### config.mk
export PLATFORM = ihp-sg13g2
export DESIGN_NAME = arb_mux_nto1
export DESIGN_NICKNAME = d
export VERILOG_FILES = /design/src/rtl/arb_mux_nto1_pkg.sv /design/src/rtl/arb_mux_nto1_rr_arbiter.sv /design/src/rtl/arb_mux_nto1.sv
export SDC_FILE = /design/constraint.sdc
export NUM_CORES = 1
export LEC_CHECK = 0
export BUFFER_PORTS_ARGS = -buffer_cell sg13g2_buf_2
export CORE_ASPECT_RATIO = 0.5
export CORE_MARGIN = 20
export CORE_UTILIZATION = 55
export CTS_BUF_LIST = sg13g2_buf_8
export CTS_CLUSTER_DIAMETER = 120
export DETAILED_ROUTE_END_ITERATION = 6
export PLACE_DENSITY = 0.95
export SLEW_MARGIN = 20
export SYNTH_ARGS = -nofsm -noshare
export SYNTH_HDL_FRONTEND = slang
export SYNTH_SLANG_ARGS = --single-unit
### constraint.sdc
create_clock -name Clk -period 3.9 [get_ports Clk]
set_input_delay 0.39 -clock Clk [delete_from_list [all_inputs] [get_ports Clk]]
set_output_delay 0.39 -clock Clk [all_outputs]
set_load 0.05 [all_outputs]
### src/rtl/arb_mux_nto1_pkg.sv
// ---------------------------------------------------------------------------
// arb_mux_pkg
// Shared definitions for the N-to-1 arbitrated bus multiplexer:
//   ARB_DIRECT / ARB_RR : values of the 'mode' input
//   OH_MAX              : widest one-hot vector accepted by onehot2idx
//   onehot2idx()        : index of the set bit of a one-hot vector
// The output-stage record {valid, src, data} depends on the top-level
// parameters, so it is declared in the top module itself.
// ---------------------------------------------------------------------------
package arb_mux_pkg;

    localparam logic ARB_DIRECT = 1'b0;
    localparam logic ARB_RR     = 1'b1;

    localparam int OH_MAX = 256;

    // OR-reduction of the indices of all set bits; exact for one-hot input,
    // and zero for an all-zero vector.
    function automatic int unsigned onehot2idx(input logic [OH_MAX-1:0] oh);
        int unsigned idx;
        idx = 32'd0;
        for (int i = 0; i < OH_MAX; i++) begin
            idx = idx | (oh[i] ? unsigned'(i) : 32'd0);
        end
        return idx;
    endfunction

endpackage

### src/rtl/arb_mux_nto1_rr_arbiter.sv
// ---------------------------------------------------------------------------
// rr_arbiter
// One-hot arbiter over N requesters.
//   RR_ARB_EN defined  : rotating priority; the search starts at an internal
//                        pointer that moves just past each winner.
//   RR_ARB_EN undefined: fixed priority, lowest index wins; no pointer and no
//                        clock/reset ports are built.
// Ports:
//   clk, rst_n : clock / async active-low reset (RR_ARB_EN only)
//   en         : grant permission; also the pointer update enable
//   req        : per-channel request
//   gnt        : one-hot grant, combinational, zero when en=0 or req=0
// ---------------------------------------------------------------------------
module rr_arbiter
    import arb_mux_pkg::*;
#(
    parameter  int N    = 8,
    localparam int SELW = $clog2(N)
) (
`ifdef RR_ARB_EN
    input  logic         clk,
    input  logic         rst_n,
`endif
    input  logic         en,
    input  logic [N-1:0] req,
    output logic [N-1:0] gnt
);

    logic [SELW-1:0] w_base;
    logic            w_found;

`ifdef RR_ARB_EN
    logic [SELW-1:0]   r_ptr;
    logic [OH_MAX-1:0] w_gnt_pad;
    logic [SELW-1:0]   w_idx;

    assign w_base    = r_ptr;
    assign w_gnt_pad = {{(OH_MAX-N){1'b0}}, gnt};
    assign w_idx     = SELW'(onehot2idx(w_gnt_pad));

    // Pointer moves one past the winner, wrapping at N-1 (N need not be 2^k)
    always_ff @(posedge clk or negedge rst_n) begin
        if (!rst_n) begin
            r_ptr <= '0;
        end else if (|gnt) begin
            r_ptr <= (int'(w_idx) == N-1) ? '0 : w_idx + 1'b1;
        end else begin
            r_ptr <= r_ptr;
        end
    end
`else
    assign w_base = '0;
`endif

    // Scan upward from the base index with wrap-around; first request wins
    always_comb begin
        int j;
        j       = 0;
        gnt     = '0;
        w_found = 1'b0;
        for (int k = 0; k < N; k++) begin
            j = (int'(w_base) + k) % N;
            if (en && !w_found && req[j]) begin
                gnt[j]  = 1'b1;
                w_found = 1'b1;
            end else begin
                w_found = w_found;
            end
        end
    end

endmodule

### src/rtl/arb_mux_nto1.sv
// ---------------------------------------------------------------------------
// arb_mux_nto1
// N-to-1 bus multiplexer with a single registered output stage and a
// valid/ready handshake. One channel is consumed per accepted cycle and its
// word appears on the output one cycle later.
// Build option: RR_ARB_EN selects round-robin arbitration for mode=1;
// without it mode=1 is fixed priority (lowest index wins).
// Ports:
//   Clk, Reset_n : clock (rising edge) / async active-low reset
//   mode         : 0 = direct select by 'sel', 1 = arbitrated
//   sel          : channel index for mode=0 (values >= N grant nothing)
//   req          : per-channel request
//   din          : channel data, channel i at din[i*WIDTH +: WIDTH]
//   gnt          : one-hot combinational grant (channel consumed this cycle)
//   out_valid    : output register holds a word
//   out_data     : registered word
//   out_src      : channel index that produced out_data
//   out_ready    : downstream accepts when out_valid && out_ready
// ---------------------------------------------------------------------------
module arb_mux_nto1
    import arb_mux_pkg::*;
#(
    parameter  int WIDTH = 16,
    parameter  int N     = 8,
    localparam int SELW  = $clog2(N)
) (
    input  logic               Clk,
    input  logic               Reset_n,
    input  logic               mode,
    input  logic [SELW-1:0]    sel,
    input  logic [N-1:0]       req,
    input  logic [N*WIDTH-1:0] din,
    output logic [N-1:0]       gnt,
    output logic               out_valid,
    output logic [WIDTH-1:0]   out_data,
    output logic [SELW-1:0]    out_src,
    input  logic               out_ready
);

    typedef struct packed {
        logic             valid;
        logic [SELW-1:0]  src;
        logic [WIDTH-1:0] data;
    } out_stage_t;

    out_stage_t        r_stage;
    logic              w_ld;
    logic              w_sel_ok;
    logic              w_arb_en;
    logic              w_any;
    logic [N-1:0]      w_gnt_dir;
    logic [N-1:0]      w_gnt_arb;
    logic [N-1:0]      w_gnt;
    logic [OH_MAX-1:0] w_gnt_pad;
    logic [SELW-1:0]   w_win;

    // Reset_n is folded in so that gnt stays low while reset is asserted
    assign w_ld     = Reset_n && (!r_stage.valid || out_ready);
    assign w_sel_ok = (int'(sel) < N);
    assign w_arb_en = w_ld && (mode == ARB_RR);

    // Direct-select grant: only the addressed channel can be consumed
    always_comb begin
        w_gnt_dir = '0;
        if (w_ld && (mode == ARB_DIRECT) && w_sel_ok && req[sel]) begin
            w_gnt_dir[sel] = 1'b1;
        end else begin
            w_gnt_dir = '0;
        end
    end

    rr_arbiter #(.N(N)) u_arb (
`ifdef RR_ARB_EN
        .clk   (Clk),
        .rst_n (Reset_n),
`endif
        .en    (w_arb_en),
        .req   (req),
        .gnt   (w_gnt_arb)
    );

    assign w_gnt     = (mode == ARB_RR) ? w_gnt_arb : w_gnt_dir;
    assign w_any     = |w_gnt;
    assign w_gnt_pad = {{(OH_MAX-N){1'b0}}, w_gnt_arb};
    assign w_win     = (mode == ARB_RR) ? SELW'(onehot2idx(w_gnt_pad)) : sel;

    // Output stage: load on grant, empty on an idle load, hold while stalled
    always_ff @(posedge Clk or negedge Reset_n) begin
        if (!Reset_n) begin
            r_stage <= '0;
        end else if (w_ld) begin
            if (w_any) begin
                r_stage.valid <= 1'b1;
                r_stage.src   <= w_win;
                r_stage.data  <= din[w_win*WIDTH +: WIDTH];
            end else begin
                r_stage.valid <= 1'b0;
            end
        end else begin
            r_stage <= r_stage;
        end
    end

    assign gnt       = w_gnt;
    assign out_valid = r_stage.valid;
    assign out_data  = r_stage.data;
    assign out_src   = r_stage.src;

endmodule

Word level (Yosys, flattened, before mapping)
Cells that the tools add are included.
{ "op_classes": {"order_cmp": 2, "shifts": 1, "muxes": 30, "bitwise_logic": 7, "n_reduce_logical": 31} }
{ "ops": {"columns": ["operator", "count"], "rows": [
  ["$shiftx A128 B8 Y16", 1],
  ["$mux W8", 3],
  ["$logic_and A1 B1 Y1", 20],
  ["$mux W3", 6],
  ["$mux W1", 12],
  ["$or A3 B3 Y3", 3],
  ["$logic_not A1 Y1", 8],
  ["$reduce_or A8 Y1", 1],
  ["$mux W7", 1],
  ["$mux W2", 3],
  ["$mux W6", 1],
  ["$mux W5", 1],
  ["$lt A3 B4 Y1 const B", 1],
  ["$mux W4", 1],
  ["$bmux W1 S3", 1],
  ["$demux W1 S3", 1],
  ["$ge A3 B1 Y1 const B", 1],
  ["$or A2 B3 Y3", 1],
  ["$or A1 B2 Y2", 1],
  ["$or A2 B2 Y2", 1],
  ["$reduce_and A2 Y1", 1],
  ["$logic_or A1 B1 Y1", 1],
  ["$not A1 Y1", 1]
]} }
{ "word_totals": {"reg_bits": 20, "input_bits": 143, "output_inout_bits": 28, "word_cells": 74} }

Depth between registers and ports, before layout
Gate-level depths: netlist of run 1.
{ "logic_depth": {"word_depth": 43, "ltp_mapped": 11, "mapped_depth_nobuf": 7} }

Hierarchy
A second synthesis of run 1 with hierarchy kept.
{ "unflattened": {"cells_unflattened": 211, "hier_area_um2": 4109.6} }
{ "modules_own_cells": {"columns": ["mod", "instances", "cells_each", "area_each_um2", "seq_area_each_um2"], "rows": [
  ["arb_mux_nto1", 1, 193, 3949.9, 979.8],
  ["rr_arbiter", 1, 18, 159.7, 0.0]
]} }

Worst setup path after synthesis of run 1
Ideal clock, no wire load.
{ "synth_timing": {"path_type": "input to output", "start": "input mode", "end": "output gnt[0]", "arrival_ns": 1.245, "t_required_ns": 3.510, "setup_slack_ns": 2.265, "path_stages": 4, "n_path_buf": 2, "path_cell_list": "buf_1 > buf_1 > a21oi_1 > nor3_1"} }
{ "synth_via": {"elab_chain_cells": 11, "word_cells_on_any_way": 15, "cone_classes": "mux: 10; bitwise: 1; reduce/logical: 4"} }
{ "synth_rtl": {"columns": ["item", "line", "rtl"], "rows": [
  ["start, declared", "arb_mux_nto1.sv:29", "input logic mode,"],
  ["$logic_and A1 B1 Y1", "arb_mux_nto1.sv:60", "assign w_arb_en = w_ld && (mode == ARB_RR);"],
  ["$logic_and A1 B1 Y1", "arb_mux_nto1_rr_arbiter.sv:63", "if (en && !w_found && req[j]) begin"],
  ["$mux W1", "arb_mux_nto1_rr_arbiter.sv:63", null],
  ["$mux W2", "arb_mux_nto1_rr_arbiter.sv:63", null],
  ["$mux W3", "arb_mux_nto1_rr_arbiter.sv:63", null],
  ["$mux W4", "arb_mux_nto1_rr_arbiter.sv:63", null],
  ["$mux W5", "arb_mux_nto1_rr_arbiter.sv:63", null],
  ["$mux W6", "arb_mux_nto1_rr_arbiter.sv:63", null],
  ["$mux W7", "arb_mux_nto1_rr_arbiter.sv:63", null],
  ["$mux W8", "arb_mux_nto1_rr_arbiter.sv:63", null],
  ["$mux W8 (*)", "arb_mux_nto1.sv:82", "assign w_gnt = (mode == ARB_RR) ? w_gnt_arb : w_gnt_dir;"],
  ["end, declared", "arb_mux_nto1.sv:33", "output logic [N-1:0] gnt,"]
]} }
Mark *: on every way between the ends. The rest lies on a longest branch, timed or not.

Worst setup path in the final report of run 1
{ "layout_timing": {"start": "input sel[0]", "end": "register r_stage, in the netlist out_data[13]"} }
{ "layout_via": {"elab_chain_cells": 8, "word_cells_on_any_way": 14, "cone_classes": "order compare: 2; shift: 1; mux: 7; reduce/logical: 4"} }
{ "layout_rtl": {"columns": ["item", "line", "rtl"], "rows": [
  ["start, declared", "arb_mux_nto1.sv:30", "input logic [SELW-1:0] sel,"],
  ["$lt A3 B4 Y1 (implied by the code) / $ge A3 B1 Y1 (equally long branches)", "arb_mux_nto1.sv:66", "w_gnt_dir[sel] = 1'b1;"],
  ["$logic_and A1 B1 Y1 (implied by the code)", "arb_mux_nto1.sv:66", null],
  ["$mux W1 (implied by the code)", "arb_mux_nto1.sv:66", null],
  ["$demux W1 S3", "arb_mux_nto1.sv:66", null],
  ["$mux W8", "arb_mux_nto1.sv:65", "if (w_ld && (mode == ARB_DIRECT) && w_sel_ok && req[sel]) begin"],
  ["$mux W8", "arb_mux_nto1.sv:82", null],
  ["$reduce_or A8 Y1", "arb_mux_nto1.sv:83", "assign w_any = |w_gnt;"],
  ["$reduce_and A2 Y1 (no source line)", null, null],
  ["end signal, assigned", "arb_mux_nto1.sv:100", "r_stage <= r_stage;"],
  ["end, declared", "arb_mux_nto1.sv:46", "out_stage_t r_stage;"]
]} }
Parallel ways exist; a longest one is shown, timed or not. The select of a mux whose other input is x is not followed.
A chain may end at the register's enable or synchronous reset.

==> results list, run 1 <==
* GP Congestion: 0.572
* Proportion of layout cells with a drive suffix above 1: 0.266
- DRC violation count after routing: 0
* Via count of the first global-routing pass: 4249
- The tightest min-delay check is of the flop to flop type.
- Net Sw Power: 330 uW
- Sw Share: 0.351
- The first detailed-routing pass took 5 iterations.
- Detail Route Metal3 WL: 7.40 mm
* Post-CTS setup repair buffer count: 0
* Final setup violation count: 0
- Area inside the core boundary: 9830 um^2
- Die width: 185 um
* Period Utilization, post-route: 0.598
* Critical path's largest stage delay: 0.32 ns
- Final Max Slew Viols: 0
* Critical path data arrival time: 2.36 ns
* TritonCTS clock tree: built
- Counting the buffers created by CTS gives 5.
- The worst pin sits at a relative slew slack of 0.860.
- Routed wire length on Metal4: 1.61 mm
- Storage cell area: 980 um^2
- Maximum fanout along the worst path: 8
* Area of the die: 20800 um^2
* Fill cell instance count of the final layout: 516
* Clock-pin slew on the worst setup and hold paths: 0.03 ns
- Pin placement for this block handled 171 I/O pins.
- Deepest clock path buffer count: 2
- From bottom edge to top edge, the die measures 112 um.
- Summing all multi-input logic gate instances after layout gives 3880 um^2.
- The share of total power dissipated in combinational logic is 0.436.
- IR analysis of the VDD net gives a maximum drop of 2.27 mV.
- Routed WL per cell: 27.8 um
* Slowest-stage cell, CP: sg13g2_a221oi_1
- Series of cell instances along the critical path: buf_2 -> buf_1 -> mux4_1 -> and2_2 -> a21o_1 -> a221oi_1 -> buf_1 -> buf_1 -> buf_1 -> buf_1 -> nor4_1 -> a21o_1
- Accumulated negative setup slack: 0 ns
- Leakage power: 203 nW
* Run status: completed
- Number of design-rule violations left by the first detailed-router iteration: 406
- Gate Count Post-Synth: 487
* Clock network latency to the later pin of the worst-skew pair: 0.14 ns
- Worst-case clock skew: 0.00265 ns
* Top delay family on crit path: buffers and inverters
- At the end of the flow, the number of nets in the layout was 822.
- Seq/Total Area, Yosys: 0.170
* Internal portion of total power: 610 uW
- Achievable clock frequency: 429 MHz
- Cells resized by post-CTS repair: 0
- Counting distinct cell types in the post-synthesis netlist gives 33.
- Dividing the detail-routed via count by the number of cells gives 6.48.
- Counting flops and latches in the post-synthesis netlist gives 20.
* Synthesis-to-layout area growth: 25.3%
- Worst-margin pin slew: 0.351 ns
* Share of total power in the clock network: 0.164
- Max-fanout violation count: 0
- Most frequent standard cell in the layout excluding fill and tap cells: sg13g2_buf_2
- Vias post-DR: 4388
- Of the total power, registers draw 0.400.
- In this design, the critical path's most frequently occurring cell is sg13g2_buf_1.
* DRT Wirelength: 18.8 mm
- Worst setup SP type: input port
- Kind of capture point of the worst setup path: flop
- The floorplan has 18 rows.
- Largest net degree at the start of global routing: 9
- Tapcells: 0
* Hold-fix buffers at CTS: 0
- Number of inserted diodes: 0
- PwrDens: 130 nW/um^2
- The initial utilization of the core area, before any placement, comes to 0.586.
- The number of buffers and inverters on the critical path is 6.
- Max-cap violations: 0
- Final Hold Fails: 0
- Endpoint required time on the critical path: 3.93 ns
- For this block, wires on Metal2 add up to 9.81 mm.
- Most frequent cells in the layout: sg13g2_buf_2, sg13g2_buf_1, sg13g2_a21oi_1
* Antenna violations before repair: 0
- The H-tree was split into 2 levels.
* Critical path class: input port to flop
- Counting every sink on the clock net gives 20.
- The clock period could shrink to 2.33 ns.
- The first global-routing pass estimated 29.1 mm of wire.
- Post-synth design cell area: 5760 um^2
* Port-buffer cells: 170
- Detailed placement finished with a half-perimeter wire length of 16.1 mm.
- Unrepaired setup endpoints after global routing: false
- Once detail routing completed, the nets flagged for antenna violations numbered 0.
- Global-route usage over all layers: 0.120
* Worst hold slack after final layout: 0.289 ns
* Post-synthesis net count: 630
- Total grt overflow: 0
* Per-instance average area after synthesis: 11.8 um^2
- Clock root buffer: sg13g2_buf_8
* Synthesis warning total: 1
-- sequential cells by signal, indices dropped and copies added (netlist names) --
name       flops
out_data      16
out_src        3
out_valid      1
-- worst min-delay path: cells and delay by family (launching register included) --
family          cells  cell delay [ns]
compound gates      1             0.05
buf+inv             1             0.03
flops               1             0.17
-- worst paths after layout --
| kind | slack [ns] | cells after the start | from | to |
|---|---|---|---|---|
| worst max register to register | 1.90 | 11 | out_valid$_DFFE_PN0P_ | out_data[0]$_DFFE_PN0P_ |
| max in group asynchronous | 2.90 | 3 | Reset_n | out_data[14]$_DFFE_PN0P_ |
| min in group asynchronous | 0.65 | 2 | Reset_n | out_data[5]$_DFFE_PN0P_ |
| worst max-delay path | 1.57 | 12 | sel[0] | out_data[13]$_DFFE_PN0P_ |
| worst min-delay path | 0.29 | 2 | out_src[1]$_DFFE_PN0P_ | out_src[1]$_DFFE_PN0P_ |
| worst min register to register | 0.29 | 2 | out_src[1]$_DFFE_PN0P_ | out_src[1]$_DFFE_PN0P_ |
-- synth_stat cells (all sizes together) --
cell	instances	share of area
or4	1	0.0025
mux2	5	0.016
nand3b	1	0.0022
and3	13	0.029
nor2b	8	0.013
nand4	4	0.0076
inv	39	0.037
nand3	15	0.024
nand2	27	0.034
mux4	1	0.0066
dfrbpq	20	0.17
a221oi	37	0.093
a21oi	51	0.080
o21ai	24	0.038
or2	3	0.0047
nand2b	6	0.010
a22oi	1	0.0019
nor2	37	0.047
nor3	36	0.058
a21o	49	0.11
and2	38	0.060
nor4	18	0.036
or3	1	0.0022
buf	52	0.12
-- metal layers --
metal | part of all wire | track usage | vias to the layer above
Metal5 | 0.00027 | 0 | -
Metal4 | 0.086 | 0.0109 | 2
Metal3 | 0.39 | 0.168 | 298
Metal2 | 0.52 | 0.322 | 1953
Metal1 | - | - | 2135
-- stage by stage --
step | total power, mW | util | setup WS [ns] | instance area (um^2) | instances
2_1_floorplan | 0.654 | - | 2.27 | 5760 | 487
3_3_place_gp | 0.774 | 0.722 | 1.58 | 7100 | 672
3_5_place_dp | 0.785 | 0.722 | 1.48 | 7100 | 672
4_1_cts | 0.939 | 0.734 | 1.63 | 7220 | 677
5_1_grt | 0.980 | 0.734 | 1.46 | 7220 | 677
6_report | 0.940 | 0.734 | 1.57 | 7220 | 677
-- power groups by stage --
stage                     clock (mW)  sequential [mW]  combinational, mW
after detailed placement           0            0.377              0.408
after floorplan                    0            0.474              0.181
final                          0.154            0.376              0.410
after global placement             0            0.377              0.398
after global routing           0.161            0.381              0.438
after CTS                      0.155            0.376              0.408
-- cells by family (layout without fill, tap and decap cells) --
logic type             count (synthesis)  count (layout)  synth area share
AND/OR/NAND/NOR                      208             208             0.330
AO/OA/AOI/OAI                        162             162             0.321
buffers and inverters                 91             281             0.157
flip-flops                            20              20             0.170
multiplexers                           6               6            0.0224
-- cell type report --
cell class                      instances  area share
Timing Repair Buffer                  237       0.281
Clock buffer                            5      0.0163
Sequential cell                        20       0.136
Inverter                               39      0.0294
Multi-Input combinational cell        376       0.537
No activity file was read; power rests on OpenSTA's default activity.
==> run 2, diff against run 1 <==
Settings changed: CORE_UTILIZATION 55 to 46, PLACE_DENSITY 0.95 to 0.92.
Clock period 3.9 ns to 2 ns, I/O delays scaled along.
==> run 2 against run 1 <==
Cell area rose by 2.5%. Via count shrank 1.1%. Sequential share of layout area is 0.33 points lower. Count of clock-buffer cells in the layout unchanged. Combinational power rose by 100%. Wire length is 0.54% lower. Setup slack lost 1.4 ns. Largest power group unchanged.
==> results list, run 2 (synthesis gave the netlist of run 1 again) <==
* Part of the power in registers: 0.399
* Largest net degree at the start of global routing: 9
* Final Max Slew Viols: 0
* Area inside the core boundary: 11900 um^2
- Critical path class: flop to flop
- In this run, the number of DRC markers left after iteration 0 of detailed routing was 415.
- Counting I/O delays and the setup requirement, the final critical path takes 1.84 ns.
- Sw Share: 0.349
- Synthesis-to-layout area growth: 28.4%
* Achievable clock frequency: 543 MHz
* Storage cell area: 980 um^2
* Final cell utilization of the core: 0.620
- Vias post-DR: 4339
* Max-cap violations: 0
- Via count of the first global-routing pass: 4141
* DP HPWL: 16.4 mm
* Most Frequent Cell on Critical Path: sg13g2_buf_1
- For the final routed database, the setup TNS stands at 0 ns.
- Final #Nets: 840
- Maximum vdd ir drop: 6.91 mV
- Type of the most critical hold path: flop to flop
* Global-route wire length before repair: 28.2 mm
- The worst setup path is launched from a flop.
* Area of combinational cells with multiple inputs: 3880 um^2
* Post-CTS setup repair buffer count: 0
* Total power consumption of the routed design: 1.84 mW
- In the global route stage, Metal4 resource usage came out at 0.00874.
- Max reg flops: 16
* Hold-fix buffers at CTS: 0
- The number of buffers and inverters on the critical path is 5.
- The floorplan step set the die height to 119 um.
- Post-route setup slack: 0.159 ns
- Setup repair after global routing left no endpoint under its margin.
* Most frequent standard cell in the layout excluding fill and tap cells: sg13g2_buf_2
* DRT Wirelength: 18.7 mm
* Series of cell instances along the critical path: nor2b_1 -> nor3_1 -> o21ai_1 -> buf_2 -> buf_8 -> buf_1 -> buf_1 -> buf_1 -> nand3_1 -> and3_1 -> nor4_1 -> a21o_1
* Area of the die: 23600 um^2
* Port-buffer cells: 170
- For this design the total switching power over the nets is 644 uW.
- Setup violations remaining at the end of the flow were counted as 0.
- Proportion of layout cells with a drive suffix above 1: 0.275
* Die width: 198 um
- After routing the design area is 7400 um^2.
- The H-tree was split into 2 levels.
- Period Utilization, post-route: 0.921
- Most frequent cells in the layout: sg13g2_buf_2, sg13g2_buf_1, sg13g2_a21oi_1
* Global-route usage over all layers: 0.103
- Critical path's largest stage delay: 0.20 ns
- Routability-driven placement finished with a final weighted congestion of 0.574.
- Worst-margin pin slew: 0.377 ns
* Antenna violations before repair: 0
- Number of buffers created by CTS: 5
- Endpoint required time on the critical path: 2.02 ns
- GR Layer Usage Metal3: 0.138
* PwrDens: 249 nW/um^2
- I/O pin total: 171
- At the worst endpoint, the arrival time is 1.86 ns.
- Counting every sink on the clock net gives 20.
- Placed inst area: 7280 um^2
- Metal2 Use GR: 0.285
- Total grt overflow: 0
- Counting tap cells, the placed design contains a total of 690 instances.
- The clock reaches the later pin of the worst-skew pair after 0.14 ns.
- Across the placement rows, the number of tap cells is 0.
* TritonRoute pass-1 iters: 4
- Kind of capture point of the worst setup path: flop
- TritonCTS built the clock tree.
- Clock-pin slew on the worst setup and hold paths: 0.03 ns
- The share of total power dissipated in the clock network is 0.156.
- The share of total power dissipated in combinational logic is 0.446.
* Routed WL per cell: 26.9 um
- The internal power of the cells totals 1.20 mW.
- For this configuration, the core starts out at a cell density of 0.483.
- In this run the deepest clock path goes through 2 buffers.
- The count of cells in the finished layout, fillers not included, comes to 695.
- Leakage power: 325 nW
- After clock tree synthesis, the repair step resized 0 gates.
- Fill cell instance count of the final layout: 683
* Max-fanout violation count: 0
* Via density per instance: 6.24
- The slowest stage of the critical path is the sg13g2_dfrbpq_1 cell.
- Clock root buffer: sg13g2_buf_8
* Run status: completed
- Final Hold Fails: 0
- Once detail routing completed, the nets flagged for antenna violations numbered 0.
- DRC violation count after routing: 0
- Prior to clock tree synthesis, the placed netlist has a worst setup slack of 0.0559 ns.
- Worst-case clock skew: 0.00174 ns
- Worst hold slack after final layout: 0.295 ns
- Number of inserted diodes: 0
- Top delay family on crit path: buffers and inverters
- Maximum fanout along the worst path: 8
- Most used routing layer in global routing: Metal2
* FP Rows: 20
- Worst slew margin relative to its limit: 0.849
-- run 2: changes by cell type in the layout (fill, tap and decap cells not counted) --
cell / delta
sg13g2_buf_8: +2
sg13g2_buf_1: +7
sg13g2_buf_2: +9
-- run 2: worst register-to-register path: stages, from the launching register on --
cell             delay [ns]
sg13g2_dfrbpq_1        0.20
sg13g2_nor2b_1         0.17
sg13g2_nor3_1          0.06
sg13g2_o21ai_1         0.10
sg13g2_buf_2           0.16
sg13g2_buf_8           0.08
sg13g2_buf_1           0.16
sg13g2_buf_1           0.16
sg13g2_buf_1           0.14
sg13g2_nand3_1         0.11
sg13g2_and3_1          0.10
sg13g2_nor4_1          0.15
sg13g2_a21o_1          0.14
-- run 2: worst paths after layout --
kind,startpoint,endpoint,slack (ns),depth (start not counted)
worst max register to register,out_valid$_DFFE_PN0P_,out_data[13]$_DFFE_PN0P_,0.16,12
worst max-delay path,out_valid$_DFFE_PN0P_,out_data[13]$_DFFE_PN0P_,0.16,12
worst min-delay path,out_src[1]$_DFFE_PN0P_,out_src[1]$_DFFE_PN0P_,0.30,2
max in group asynchronous,Reset_n,out_data[14]$_DFFE_PN0P_,1.21,3
min in group asynchronous,Reset_n,out_data[2]$_DFFE_PN0P_,0.49,2
worst min register to register,out_src[1]$_DFFE_PN0P_,out_src[1]$_DFFE_PN0P_,0.30,2
-- run 2: power by group through the flow --
stage | sequential, mW | clock (mW) | combinational [mW]
6_report | 0.735 | 0.287 | 0.822
5_1_grt | 0.741 | 0.304 | 0.876
4_1_cts | 0.734 | 0.292 | 0.820
3_5_place_dp | 0.737 | 0 | 0.817
3_3_place_gp | 0.733 | 0 | 0.803
2_1_floorplan | 0.924 | 0 | 0.352
-- run 2: layout make-up --
cell class              count  area share
inverters                  39      0.0287
repair buffers            255       0.299
flip-flops and latches     20       0.132
clock buffers               5      0.0159
multi-input cells         376       0.524
-- run 2: metal layers --
metal / part of all wire / wire length [um]
Metal2: 0.55 / 10200
Metal4: 0.070 / 1310
Metal3: 0.39 / 7210
Metal5: 0 / 0
==> run 3, diff against run 2 <==
Settings changed: CORE_UTILIZATION 46 to 45, PLACE_DENSITY 0.92 to 0.9.
==> run 3 against run 2 <==
Global-route usage decreased by 0.15 points. Utilization is 0.95 points lower. Critical path depth fell by 3. Final cell count down 0.72%. Setup slack better by 0.17 ns. Critical endpoint is now out_data[15]$_DFFE_PN0P_. Largest cell class unchanged. Largest power group unchanged.
==> results list, run 3 (synthesis gave the netlist of run 1 again) <==
- The flow ran to the end, and the final reports show no timing, DRC or antenna violations.
* WHS Path Cells: 2
- Die width: 200 um
* PwrDens: 250 nW/um^2
* Final cell utilization of the core: 0.610
* Proportion of layout cells with a drive suffix above 1: 0.277
* Post-CTS setup repair buffer count: 0
- Clock root buffer: sg13g2_buf_8
- The count of final max-slew check failures was 0.
- At the worst endpoint, the required time is 2.02 ns.
- Routed WL per cell: 27.0 um
- Max reg flops: 16
- Sw Share: 0.348
- Combined buffer and inverter count along the critical path: 4
- Number of inserted diodes: 0
- For this design, the sink count on the clock tree is 20.
* DRT Wirelength: 18.6 mm
* Accumulated negative setup slack: 0 ns
- In this run the tightest slew margin relative to its limit is 0.827.
- Max-cap violations: 0
- After clock tree synthesis, the clock-pin slew on the worst setup and hold paths is 0.02 ns.
- Worst reg2reg endpoint: out_data[14]$_DFFE_PN0P_
- DP HPWL: 16.2 mm
* CTS HTree Levels: 2
* Part of the power in registers: 0.398
* Global-route wire length before repair: 28.4 mm
- The cell that appears most often on the critical path is sg13g2_buf_1.
* Cells resized by post-CTS repair: 0
- In the finished design, the share of the clock period the worst path needs comes to 0.834.
* FP Rows: 20
- STA puts the critical path data arrival time at 1.69 ns.
- Type of the most critical hold path: flop to flop
* Maximum vdd ir drop: 5.84 mV
- Reg-to-reg setup timing slack: 0.34 ns
- Via density per instance: 6.27
* Hold-fix buffers at CTS: 0
- The total overflow left after global routing is 0.
- Derived from the worst setup path, the maximum achievable clock frequency is 600 MHz.
* Worst-case clock skew: 0.00289 ns
- From synthesis to final layout, the design area changed by 28.0%.
- Across every metal layer, demand over resource in global routing totals 0.101.
- Final setup violation count: 0
* Tapcells: 0
* DIE HEIGHT: 120 um
- Critical path's largest stage delay: 0.25 ns
- Final Hold Fails: 0
* Number of design-rule violations left by the first detailed-router iteration: 466
* Top delay family on crit path: simple AND/OR/NAND/NOR gates
* Hold EP: out_src[2]$_DFFE_PN0P_
- Logic gate share of total power: 0.446
- Vias post-DR: 4329
- In this run, CTS created clock tree buffers numbering 5.
- Via count of the first global-routing pass: 4210
- Source of the critical timing path: Reset_n
* Kind of capture point of the worst setup path: flop
- Deepest clock path buffer count: 2
- Worst setup SP type: input port
- Worst Hold Launch: out_src[2]$_DFFE_PN0P_
- The analysis attributes to net switching a power of 643 uW.
* Startpoint of the worst-slack reg-to-reg timing path: out_valid$_DFFE_PN0P_
- I/O pin total: 171
- The critical path goes through buf_2 -> buf_1 -> nand2_1 -> nor2_1 -> a221oi_1 -> buf_4 -> buf_1 -> nor4_1 -> a21o_1.
- Max-fanout violation count: 0
- The detail route stage leaves a number of antenna-violating nets equal to 0.
- The library cell used most frequently in the layout, excluding fill and tap cells, is sg13g2_buf_2.
- The die covers 24000 um^2.
* Antenna violations before repair: 0
- TritonCTS clock tree: built
- Entering global routing, the biggest net connects 9 pins.
- The setup path with the least slack is of type input port to flop.
* Effective utilization at floorplan: 0.477
- Maximum fanout along the worst path: 8
* Clock network latency to the later pin of the worst-skew pair: 0.14 ns
- For the pin with the worst max-slew slack, the measured transition is 0.434 ns.
- Fill cell instance count of the final layout: 688
* Internal portion of total power: 1.20 mW
* Final #Nets: 835
- GP Congestion: 0.576
* TritonRoute pass-1 iters: 5
- The library cells used most frequently in the layout, excluding fill and tap cells, are sg13g2_buf_2, sg13g2_buf_1, sg13g2_a21oi_1.
- Counting cells, the worst reg-to-reg path comes to 10.
- Unrepaired setup endpoints after global routing: false
* Share of total power in the clock network: 0.156
* Area inside the core boundary: 12100 um^2
* Slowest-stage cell, CP: sg13g2_a221oi_1
- The analysis attributes to cell leakage a power of 339 nW.
- Post-route minimum period: 1.67 ns
- Port-buffer cells: 170
- DRC violation count after routing: 0
==> run 3: power by group through the flow <==
| stage | clock network, mW | logic (mW) | registers (mW) |
|---|---|---|---|
| after floorplan | 0 | 0.352 | 0.924 |
| after global placement | 0 | 0.805 | 0.735 |
| after detailed placement | 0 | 0.820 | 0.737 |
| after CTS | 0.290 | 0.819 | 0.735 |
| after global routing | 0.306 | 0.877 | 0.743 |
| final | 0.288 | 0.823 | 0.735 |
==> run 3: worst max-delay path by stage <==
stage	to	slack [ns]	depth (start not counted)
global placement	out_data[14]$_DFFE_PN0P_	0.27	10
global route	out_data[14]$_DFFE_PN0P_	0.21	10
floorplan	out_data[11]$_DFFE_PN0P_	0.57	10
CTS	out_data[15]$_DFFE_PN0P_	0.36	9
detailed placement	out_data[15]$_DFFE_PN0P_	0.21	9
finish	out_data[15]$_DFFE_PN0P_	0.33	9
==> run 3: worst min-delay path, stage by stage, from the launching register on <==
cell             delay (ns)
sg13g2_dfrbpq_1        0.18
sg13g2_inv_1           0.03
sg13g2_a21oi_1         0.05
==> run 3: area by class of cell <==
type	count	area (um^2)	share of cell area
Clock buffer	5	118	0.0160
Inverter	39	212	0.0288
Multi-Input combinational cell	376	3880	0.526
Sequential cell	20	980	0.133
Timing Repair Buffer	250	2180	0.296
==> run 3: layer usage <==
layer	wire, um	global-route usage	up-vias
Metal5	9	0	-
Metal4	1240	0.00533	2
Metal3	7360	0.139	240
Metal1	-	-	2168
Metal2	10000	0.278	1919
==> run 3: through the flow <==
stage	worst slack (ns)	power [mW]	instances	area, um^2	hold slack, ns
after floorplan	0.566	1.28	487	5760	0.297
after CTS	0.364	1.85	690	7370	0.301
after detailed placement	0.208	1.56	685	7250	0.293
after global placement	0.271	1.54	685	7250	0.289
after global routing	0.207	1.93	690	7370	0.319
final	0.332	1.85	690	7370	0.299
